### src/rtl/mem_arbiter.sv
// Two-requester memory arbiter: a memory-stage data port and a fetch port share
// one 2048-word memory. Data normally wins; fetch is forced through once data has
// taken STARVE_MAX consecutive grants while fetch was waiting. Every output is a
// register, so all responses appear one edge after the state that produces them.
module mem_arbiter #(
  parameter int unsigned MEM_LAT    = 2,  // memory read latency, 1..15
  parameter int unsigned STARVE_MAX = 4   // data grants tolerated while fetch waits, 1..15
) (
  input  logic        clk,
  input  logic        rst,
  // Data (memory-stage) requester
  input  logic        i_d_req,
  input  logic        i_d_we,
  input  logic [63:0] i_d_addr,
  input  logic [63:0] i_d_wdata,
  output logic        o_d_gnt,
  output logic        o_d_done,
  output logic [63:0] o_d_rdata,
  output logic        o_d_err,
  // Fetch requester (read only)
  input  logic        i_f_req,
  input  logic [63:0] i_f_addr,
  output logic        o_f_gnt,
  output logic        o_f_done,
  output logic [63:0] o_f_rdata,
  output logic        o_f_err,
  // Memory port
  output logic        o_m_en,
  output logic        o_m_we,
  output logic [10:0] o_m_addr,
  output logic [63:0] o_m_wdata,
  input  logic [63:0] i_m_rdata
);

  typedef enum logic [1:0] {StIdle, StAccess, StErr, StDone} state_e;

  state_e      r_state;
  logic [3:0]  r_cnt;
  logic [3:0]  r_starve;
  logic        r_own_f;
  logic        r_d_gnt;
  logic        r_d_done;
  logic [63:0] r_d_rdata;
  logic        r_d_err;
  logic        r_f_gnt;
  logic        r_f_done;
  logic [63:0] r_f_rdata;
  logic        r_f_err;
  logic        r_m_en;
  logic        r_m_we;
  logic [10:0] r_m_addr;
  logic [63:0] r_m_wdata;

  logic        w_pick_f;
  logic [63:0] w_addr;
  logic        w_we;
  logic [63:0] w_wdata;
  logic        w_addr_err;
  logic [63:0] w_cap;

  // Arbitration and selection of the winning request's fields.
  always_comb begin
    w_pick_f   = i_f_req && (!i_d_req || (r_starve == 4'(STARVE_MAX)));
    w_addr     = w_pick_f ? i_f_addr : i_d_addr;
    w_we       = w_pick_f ? 1'b0 : i_d_we;
    w_wdata    = w_pick_f ? 64'd0 : i_d_wdata;
    w_addr_err = (w_addr[63:11] != '0);
    // Writes report zero read data.
    w_cap      = r_m_we ? 64'd0 : i_m_rdata;
  end

  // Main FSM: owns all state and every registered output.
  always_ff @(posedge clk or posedge rst) begin
    if (rst) begin
      r_state   <= StIdle;
      r_cnt     <= '0;
      r_starve  <= '0;
      r_own_f   <= 1'b0;
      r_d_gnt   <= 1'b0;
      r_d_done  <= 1'b0;
      r_d_rdata <= '0;
      r_d_err   <= 1'b0;
      r_f_gnt   <= 1'b0;
      r_f_done  <= 1'b0;
      r_f_rdata <= '0;
      r_f_err   <= 1'b0;
      r_m_en    <= 1'b0;
      r_m_we    <= 1'b0;
      r_m_addr  <= '0;
      r_m_wdata <= '0;
    end else begin
      unique case (r_state)
        StIdle: begin
          if (i_d_req || i_f_req) begin
            r_own_f <= w_pick_f;
            r_d_gnt <= !w_pick_f;
            r_f_gnt <= w_pick_f;
            // Starve count only grows while fetch is actually being passed over.
            if (w_pick_f || !i_f_req) begin
              r_starve <= '0;
            end else if (r_starve != 4'(STARVE_MAX)) begin
              r_starve <= r_starve + 4'd1;
            end
            if (w_addr_err) begin
              r_state <= StErr;
            end else begin
              r_state   <= StAccess;
              r_cnt     <= 4'(MEM_LAT - 1);
              r_m_en    <= 1'b1;
              r_m_we    <= w_we;
              r_m_addr  <= w_addr[10:0];
              r_m_wdata <= w_wdata;
            end
          end
        end
        StAccess: begin
          if (r_cnt == 4'd0) begin
            r_state   <= StDone;
            r_m_en    <= 1'b0;
            r_m_we    <= 1'b0;
            r_m_addr  <= '0;
            r_m_wdata <= '0;
            if (r_own_f) begin
              r_f_done  <= 1'b1;
              r_f_rdata <= w_cap;
            end else begin
              r_d_done  <= 1'b1;
              r_d_rdata <= w_cap;
            end
          end else begin
            r_cnt <= r_cnt - 4'd1;
          end
        end
        StErr: begin
          r_state <= StDone;
          if (r_own_f) begin
            r_f_done <= 1'b1;
            r_f_err  <= 1'b1;
          end else begin
            r_d_done <= 1'b1;
            r_d_err  <= 1'b1;
          end
        end
        StDone: begin
          r_state   <= StIdle;
          r_d_gnt   <= 1'b0;
          r_d_done  <= 1'b0;
          r_d_rdata <= '0;
          r_d_err   <= 1'b0;
          r_f_gnt   <= 1'b0;
          r_f_done  <= 1'b0;
          r_f_rdata <= '0;
          r_f_err   <= 1'b0;
        end
        default: r_state <= StIdle;
      endcase
    end
  end

  assign o_d_gnt   = r_d_gnt;
  assign o_d_done  = r_d_done;
  assign o_d_rdata = r_d_rdata;
  assign o_d_err   = r_d_err;
  assign o_f_gnt   = r_f_gnt;
  assign o_f_done  = r_f_done;
  assign o_f_rdata = r_f_rdata;
  assign o_f_err   = r_f_err;
  assign o_m_en    = r_m_en;
  assign o_m_we    = r_m_we;
  assign o_m_addr  = r_m_addr;
  assign o_m_wdata = r_m_wdata;

endmodule
### config.mk
export PLATFORM = asap7
export DESIGN_NAME = mem_arbiter
export DESIGN_NICKNAME = d
export VERILOG_FILES = /design/src/rtl/mem_arbiter.sv
export SDC_FILE = /design/constraint.sdc
export NUM_CORES = 1
export LEC_CHECK = 0
export BUFFER_PORTS_ARGS = -buffer_cell BUFx2_ASAP7_75t_R
export CAP_MARGIN = 25
export CORE_MARGIN = 1
export CORE_UTILIZATION = 52
export CORNER = BC
export CTS_BUF_LIST = BUFx2_ASAP7_75t_R
export CTS_CLUSTER_DIAMETER = 25
export DETAILED_ROUTE_END_ITERATION = 8
export PLACE_DENSITY = 0.83
export SLEW_MARGIN = 20
export SYNTH_ARGS = -nofsm -noshare
export SYNTH_HDL_FRONTEND = slang
export SYNTH_SLANG_ARGS = --single-unit
export TNS_END_PERCENT = 5
### constraint.sdc
# times in ps, capacitances in fF
create_clock -name clk -period 1231 [get_ports clk]
set_input_delay 0 -clock clk [delete_from_list [all_inputs] [get_ports clk]]
set_output_delay 0 -clock clk [all_outputs]
set_load 2 [all_outputs]
==> metrics list, run 1 <==
- TritonRoute pass-1 iters: 4
* Count of mapped cells out of synthesis: 1,136
* Vias after detailed routing: 18,900
- The critical path is of the reg -> reg type.
- In this run, the number of DRC markers left after iteration 0 of detailed routing was 582.
- CP endpoint kind: flip-flop
* Port bufs: 471
- Setup repair after global routing missed its margin: false
- The synthesized netlist occupies a cell area of 163 um^2.
- In this run the count of I/O pins placed on the die edge is 472.
* Predominant post-synthesis flop cell: DFFASRHQNx1
* Worst-skew pair later-pin latency: 72 ps
* Global-route wire length before repair: 7880 um
* Maximum number of pins on one net before global-route repair: 137
- Clock slew seen by the registers of the worst setup and hold paths: 25 ps
- The clock passes through at most 3 buffers.
* Data required time of the worst path: 1283 ps
- Storage element area: 84.2 um^2
* Placed wire-length estimate: 3120 um
- Fraction of synthesis flops using an asynchronous set or reset pin: 1.00
* Number of global-route vias before repair: 15,300
* Number of warnings issued by yosys: 1
* Number of pins exceeding their max-slew limit in the final report: 0
- Across the VDD grid, the largest voltage drop is 2420 uV.
* Measured slew at the worst slew-check pin: 228 ps
* Mean number of vias per cell: 7.12
- Num Clock Sinks: 222
- The die covers 388 um^2.
* Maximum net fanout on the critical path: 65
- The min-delay analysis places its worst path in the category in -> reg.
- Area of placed instances: 204 um^2
* Final total negative setup slack: 0 ps
- Final setup violation count: 0
- Clock tree synthesis selected as its root buffer the cell BUFx2.
- The number of antenna diodes in the final layout is 0.
- Commonest cells after routing, fill and taps aside: 1,240 x BUFx2, 222 x INVx1, 222 x DFFASRHQNx1, 222 x TIEHIx1, 138 x NAND2x1
- Leak Pwr: 131 nW
- Initial cell density of the core: 0.525
- Max-cap violations: 0
* Wire length after detailed routing: 6770 um
- Post-detailed-route wirelength per cell: 2.55 um
* Maximum frequency from static timing analysis: 2620 MHz
- The library cell used most frequently in the layout, excluding fill and tap cells, is BUFx2.
- Across every metal layer, demand over resource in global routing totals 0.159.
* Congestion Overflow GR: 0
* Critical path arrival: 434 ps
* Flip-flop and latch count after synthesis: 222
* Count of different cell masters after synthesis: 32
* Final period utilization: 0.310
- A synthesized cell averages 0.143 um^2.
- Count of filler cells inserted in the layout: 980
- Power density over the cells: 5820 mW/mm^2
- Routability-driven placement finished with a final weighted congestion of 0.681.
* FP Rows: 65
- Die boundary width: 19.7 um
* Fraction of layout instances using a drive strength above 1: 0.606
- Between clock sinks in the finished design, the worst skew comes to 10.7 ps.
- Subtracting the final worst setup slack from the clock period gives 382 ps.
- Final antenna-violating net count: 0
- For this run, the register share of the synthesized area comes to 0.517.
* Relative slew slack: 0.288
- Measured along the y axis, the die boundary spans 19.7 um.
- Post-cts gate resize count: 0
* Final standard cell area without fillers: 262 um^2
* Post-route DRC: 0
- The worst setup path is launched from a flip-flop.
- Area of the placeable core: 310 um^2
- Minimum setup slack among reg-to-reg paths: 849 ps
- Number of placed instances with taps included: 1,877
- TritonCTS clock tree: built
- The multi-input combinational cells in the finished layout cover a total of 62.0 um^2.
* Number of H-tree levels: 2
* Final Non-Filler Cells: 2,657
- Final net count: 2,763
- The total count of hold-check failures in the final report was 0.
- Compared with the post-synthesis result, the final layout area differs by 61.1%.
- Number of buffers created by CTS: 39
- The flow ran to the end, and the final reports show no timing, DRC or antenna violations.
per-stage QoR:
step / power (W) / setup slack [ps] / hold WS, ps / utilization
2_1_floorplan: 0.000972 / 810 / 11.4 / -
3_3_place_gp: 0.00110 / 910 / 13.9 / 0.660
3_5_place_dp: 0.00111 / 904 / 13.6 / 0.660
4_1_cts: 0.00139 / 876 / -39.0 / 0.767
5_1_grt: 0.00155 / 851 / -2.93 / 0.846
6_report: 0.00153 / 849 / 1.48 / 0.846
critical path, cell delays in order, from the launching register on:
cell and delay, ps:
DFFASRHQNx1 60, AND2x2 23, AO31x2 30, NAND2x1 52, AND2x2 78, AND3x1 30
BUFx2 15, AO22x2 16, BUFx2 15
worst paths after layout:
check,to,cells past startpoint,start
hold reg to reg,o_m_addr[7],2,o_m_addr[7]
setup reg to reg,o_m_wdata[5],8,r_starve[0]
min in group asynchronous,o_f_rdata[36],8,rst
setup / recovery,o_m_wdata[5],8,r_starve[0]
max in group asynchronous,o_m_wdata[0],10,rst
hold / removal,o_m_wdata[59],7,i_d_wdata[59]
routing by layer:
layer | track usage | vias up | wire (um) | share of wire
M1 | - | 6258 | - | -
M2 | 0.308 | 9556 | 1570 | 0.23
M3 | 0.331 | 2532 | 3430 | 0.51
M4 | 0.0658 | 547 | 1080 | 0.16
M5 | 0.0769 | 8 | 674 | 0.10
M6 | 0 | 4 | 2 | 0.00030
M7 | 0 | - | 11 | 0.0016
power breakdown:
part	leakage [nW]	internal (W)	switching (W)
clock network	2.86	0.0000645	0.000108
logic	104	0.000482	0.000452
registers	23.9	0.000355	0.0000647
total	131	0.000901	0.000625
cells in the mapped netlist (2+ instances only):
master,count,area (um^2)
AOI21x1,2,0.233
OA21x2,9,0.919
NOR3x1,2,0.321
BUFx6f,5,0.729
NAND3x1,2,0.321
BUFx4f,3,0.350
AND4x1,2,0.204
AO21x1,18,1.57
OR5x1,6,0.700
AND3x1,82,7.17
AO32x1,12,1.40
OA211x2,131,15.3
DFFASRHQNx1,222,84.2
NAND2x1,138,12.1
OAI21x1,3,0.350
OR3x1,6,0.525
AO22x2,40,5.83
AND2x2,83,7.26
XOR2x2,2,0.321
NOR2x1,8,0.700
INVx1,223,9.75
OR4x1,24,2.45
AO22x1,25,3.28
OR2x2,3,0.262
BUFx2,78,5.69
area by class of cell:
type,count,area share
Timing Repair Buffer,1191,0.335
Sequential cell,222,0.321
Multi-Input combinational cell,603,0.237
Inverter,223,0.0373
Tie cell,222,0.0370
Clock buffer,59,0.0164
Tap cell,130,0.0145
Clock inverter,7,0.00178
registers in the layout, summed over array words and instances (netlist names), 2 cells and up:
signal,cells
o_d_rdata,64
o_f_rdata,64
o_m_addr,11
o_m_wdata,64
r_cnt,4
r_starve,4
r_state,2
kinds of logic (layout without fill, tap and decap cells):
logic type / Yosys count / in the layout / synth area share
other: 1 / 222 / 0.000269
and+or+nand+nor: 357 / 357 / 0.197
xor gates and xnor gates: 3 / 3 / 0.00296
DFF: 222 / 222 / 0.517
AOI/OAI and AO/OA: 243 / 243 / 0.181
buffers and inverters: 310 / 1480 / 0.102
repair_timing:
item                                   in CTS  in global routing
hold buffers                              392                318
setup buffers                               0                  0
setup endpoints to repair                   0                  0
endpoints found under the hold margin     245                167
Note: power is estimated with default switching activity, not from simulation.
==> run 2, diff against run 1 <==
CORE_UTILIZATION = 47   (was 52)
PLACE_DENSITY = 0.8   (was 0.83)
clock period = 340 ps   (was 1231 ps; I/O delays follow)
==> metrics list, run 2 (synthesized netlist as in run 1, its figures left out) <==
* Crit path launch type: flip-flop
- The core utilization of the finished layout was 0.768 (-0.0782).
* Power density over the cells: 20,600 mW/mm^2 (+250%)
* Num ports: 472 (unchanged)
- Area of the placeable core: 341 um^2 (+10%)
- Critical path arrival: 382 ps (-51 ps)
- Wire length after detailed routing: 6250 um (-7.6%)
- Diodes inserted: 0 (unchanged)
- Leak Pwr: 130 nW (-0.15%)
* Clock slew seen by the registers of the worst setup and hold paths: 22 ps (-4 ps)
* Path class of the lowest-slack min-delay path: in -> async
- The total count of hold-check failures in the final report came to 0 (unchanged).
* Post-CTS Repair Setup Buffers: 0 (unchanged)
* Final period utilization: 0.973 (+0.663)
* Clock period minus final worst setup slack: 331 ps (-50.7 ps)
- GRT Util Overall: 0.144 (-0.0148)
* Vias after detailed routing: 18,300 (-3.3%)
- The number of pins with negative max-slew slack in the final report is 0 (unchanged).
- The via density per instance was 6.89 (-3.2%).
- The actual transition at the worst max-transition pin came to 191 ps (-36.8 ps).
- The total of max-cap violations was 0 (unchanged).
* Die footprint: 425 um^2 (+9.5%)
* Maximum frequency from static timing analysis: 3020 MHz (+15%)
* Global-route wire length before repair: 7930 um (+0.69%)
* Final total negative setup slack: 0 ps (unchanged)
- Placed wire-length estimate: 3300 um (+5.9%)
* Root buffer selected by CTS: BUFx2
* Number of DRC violations after detailed-routing iteration 0: 486 (-16%)
- The height of the chip came to 20.6 um (+4.7%).
* Number of H-tree levels: 2 (unchanged)
* Final antenna-violating net count: 0 (unchanged)
- Worst-skew pair later-pin latency: 67 ps (-5 ps)
- Most common library cell in the layout ignoring fill and taps: BUFx2
* CP endpoint kind: flip-flop
- Relative to the synthesized area, the layout overhead comes to 60.9%.
- By startpoint and endpoint, the worst setup path is classified as reg -> reg.
* Final setup violation count: 0 (unchanged)
- The via count of the first global-routing pass is 15,100 (-1.4%).
- The largest driver fanout on the critical path came to 41 (-37%).
- The number of fill cells in the layout is 1,140 (+16%).
- Post-detailed-route wirelength per cell: 2.36 um (-7.5%)
- The number of clock sinks seen by CTS is 222 (unchanged).
- TritonCTS clock tree: built
- The maximum resistive drop on vdd was 6340 uV (+160%).
- The number of buffers added by the clock tree synthesis step was 39 (unchanged).
- Number of buffers inserted by hold repair at cts: 393 (+0.26%)
- Maximum number of pins on one net before global-route repair: 85 (-38%)
- The maximum buffer depth of the clock tree came to 3 (unchanged).
- The site row count was 68 (+4.6%).
* Post-route DRC: 0 (unchanged)
- The layout net count came to 2,765 (+0.072%).
- The initial cell density of the core came to 0.477 (-0.0480).
* TritonRoute pass-1 iters: 5 (+1)
- Storage element area: 84.2 um^2 (unchanged)
* Result of the run: finished, final reports clean
- The area occupied by multi-input gates was 62.0 um^2 (unchanged).
- Commonest cells after routing, fill and taps aside: 1,221 x BUFx2, 222 x INVx1, 222 x DFFASRHQNx1, 222 x TIEHIx1, 138 x NAND2x1
* Data required time of the worst path: 392 ps (-892 ps)
- Setup repair after global routing missed its margin: false
- The overall die width is 20.6 um (+4.7%).
* Relative slew slack: 0.403 (+0.115)
- Post-cts gate resize count: 0 (unchanged)
* Fraction of layout instances using a drive strength above 1: 0.605 (-0.00125)
- The global placer's final weighted congestion came to 0.641 (-6.0%).
* Port bufs: 471 (unchanged)
* Congestion Overflow GR: 0 (unchanged)
* Post-route clock skew: 6.33 ps (-4.37 ps)
==> run 2: cell types whose count changed in the layout (fill, tap and decap cells not counted), sizes merged <==
cell / change
INV: -6
BUF: -2
==> run 2: layer usage <==
layer | GRT usage | wire length, um | share of wire
M2 | 0.292 | 1630 | 0.26
M3 | 0.298 | 3150 | 0.50
M4 | 0.0563 | 1000 | 0.16
M5 | 0.0614 | 463 | 0.074
M6 | 0 | 2 | 0.00032
M7 | 0 | 0 | 0
==> run 2: report_power, final <==
| part | internal [W] | total, W | switching, W |
|---|---|---|---|
| Combinational | 0.00172 | 0.00331 | 0.00160 |
| Clock | 0.000211 | 0.000568 | 0.000357 |
| Sequential | 0.00129 | 0.00151 | 0.000221 |
| Total | 0.00321 | 0.00539 | 0.00217 |
==> run 2: path summary, 6_finish.rpt <==
path / startpoint / end / slack, ps / cells after the start
max in group asynchronous: rst / o_d_rdata[63] / 218 / 9
min: rst / o_m_wdata[25] / 3 / 7
min reg2reg: r_cnt[0] / r_cnt[0] / 47 / 1
min in group clk: i_d_wdata[61] / o_m_wdata[61] / 3 / 7
max: r_state[0] / o_m_wdata[26] / 9 / 9
max reg2reg: r_state[0] / o_m_wdata[26] / 9 / 9
==> run 2: cell type report <==
type,count,share of cell area
Tap cell,136,0.0151
Clock buffer,55,0.0153
Sequential cell,222,0.321
Timing Repair Buffer,1193,0.337
Tie cell,222,0.0371
Inverter,223,0.0374
Clock inverter,1,0.000223
Multi-Input combinational cell,603,0.237
==> run 2: per-stage QoR <==
step | instances | setup WS [ps] | power, W | hold slack, ps | instance area (um^2)
after detailed placement | 1903 | 57.8 | 0.00402 | 23.6 | 207
after CTS | 2352 | 34.1 | 0.00499 | -36.5 | 240
after global routing | 2655 | 11.6 | 0.00551 | -2.48 | 262
after global placement | 1903 | 61.5 | 0.00399 | 23.3 | 207
after floorplan | 1357 | 105 | 0.00351 | 11.4 | 172
final | 2655 | 9.09 | 0.00539 | 2.96 | 262
==> run 2: critical path: stages (launching register included) <==
cell and delay, ps:
DFFASRHQNx1 68, INVx1 21, NAND2x1 40, OA21x2 30
AND2x2 34, BUFx6f 28, AND3x1 26, BUFx2 14
AO22x2 15, BUFx2 14
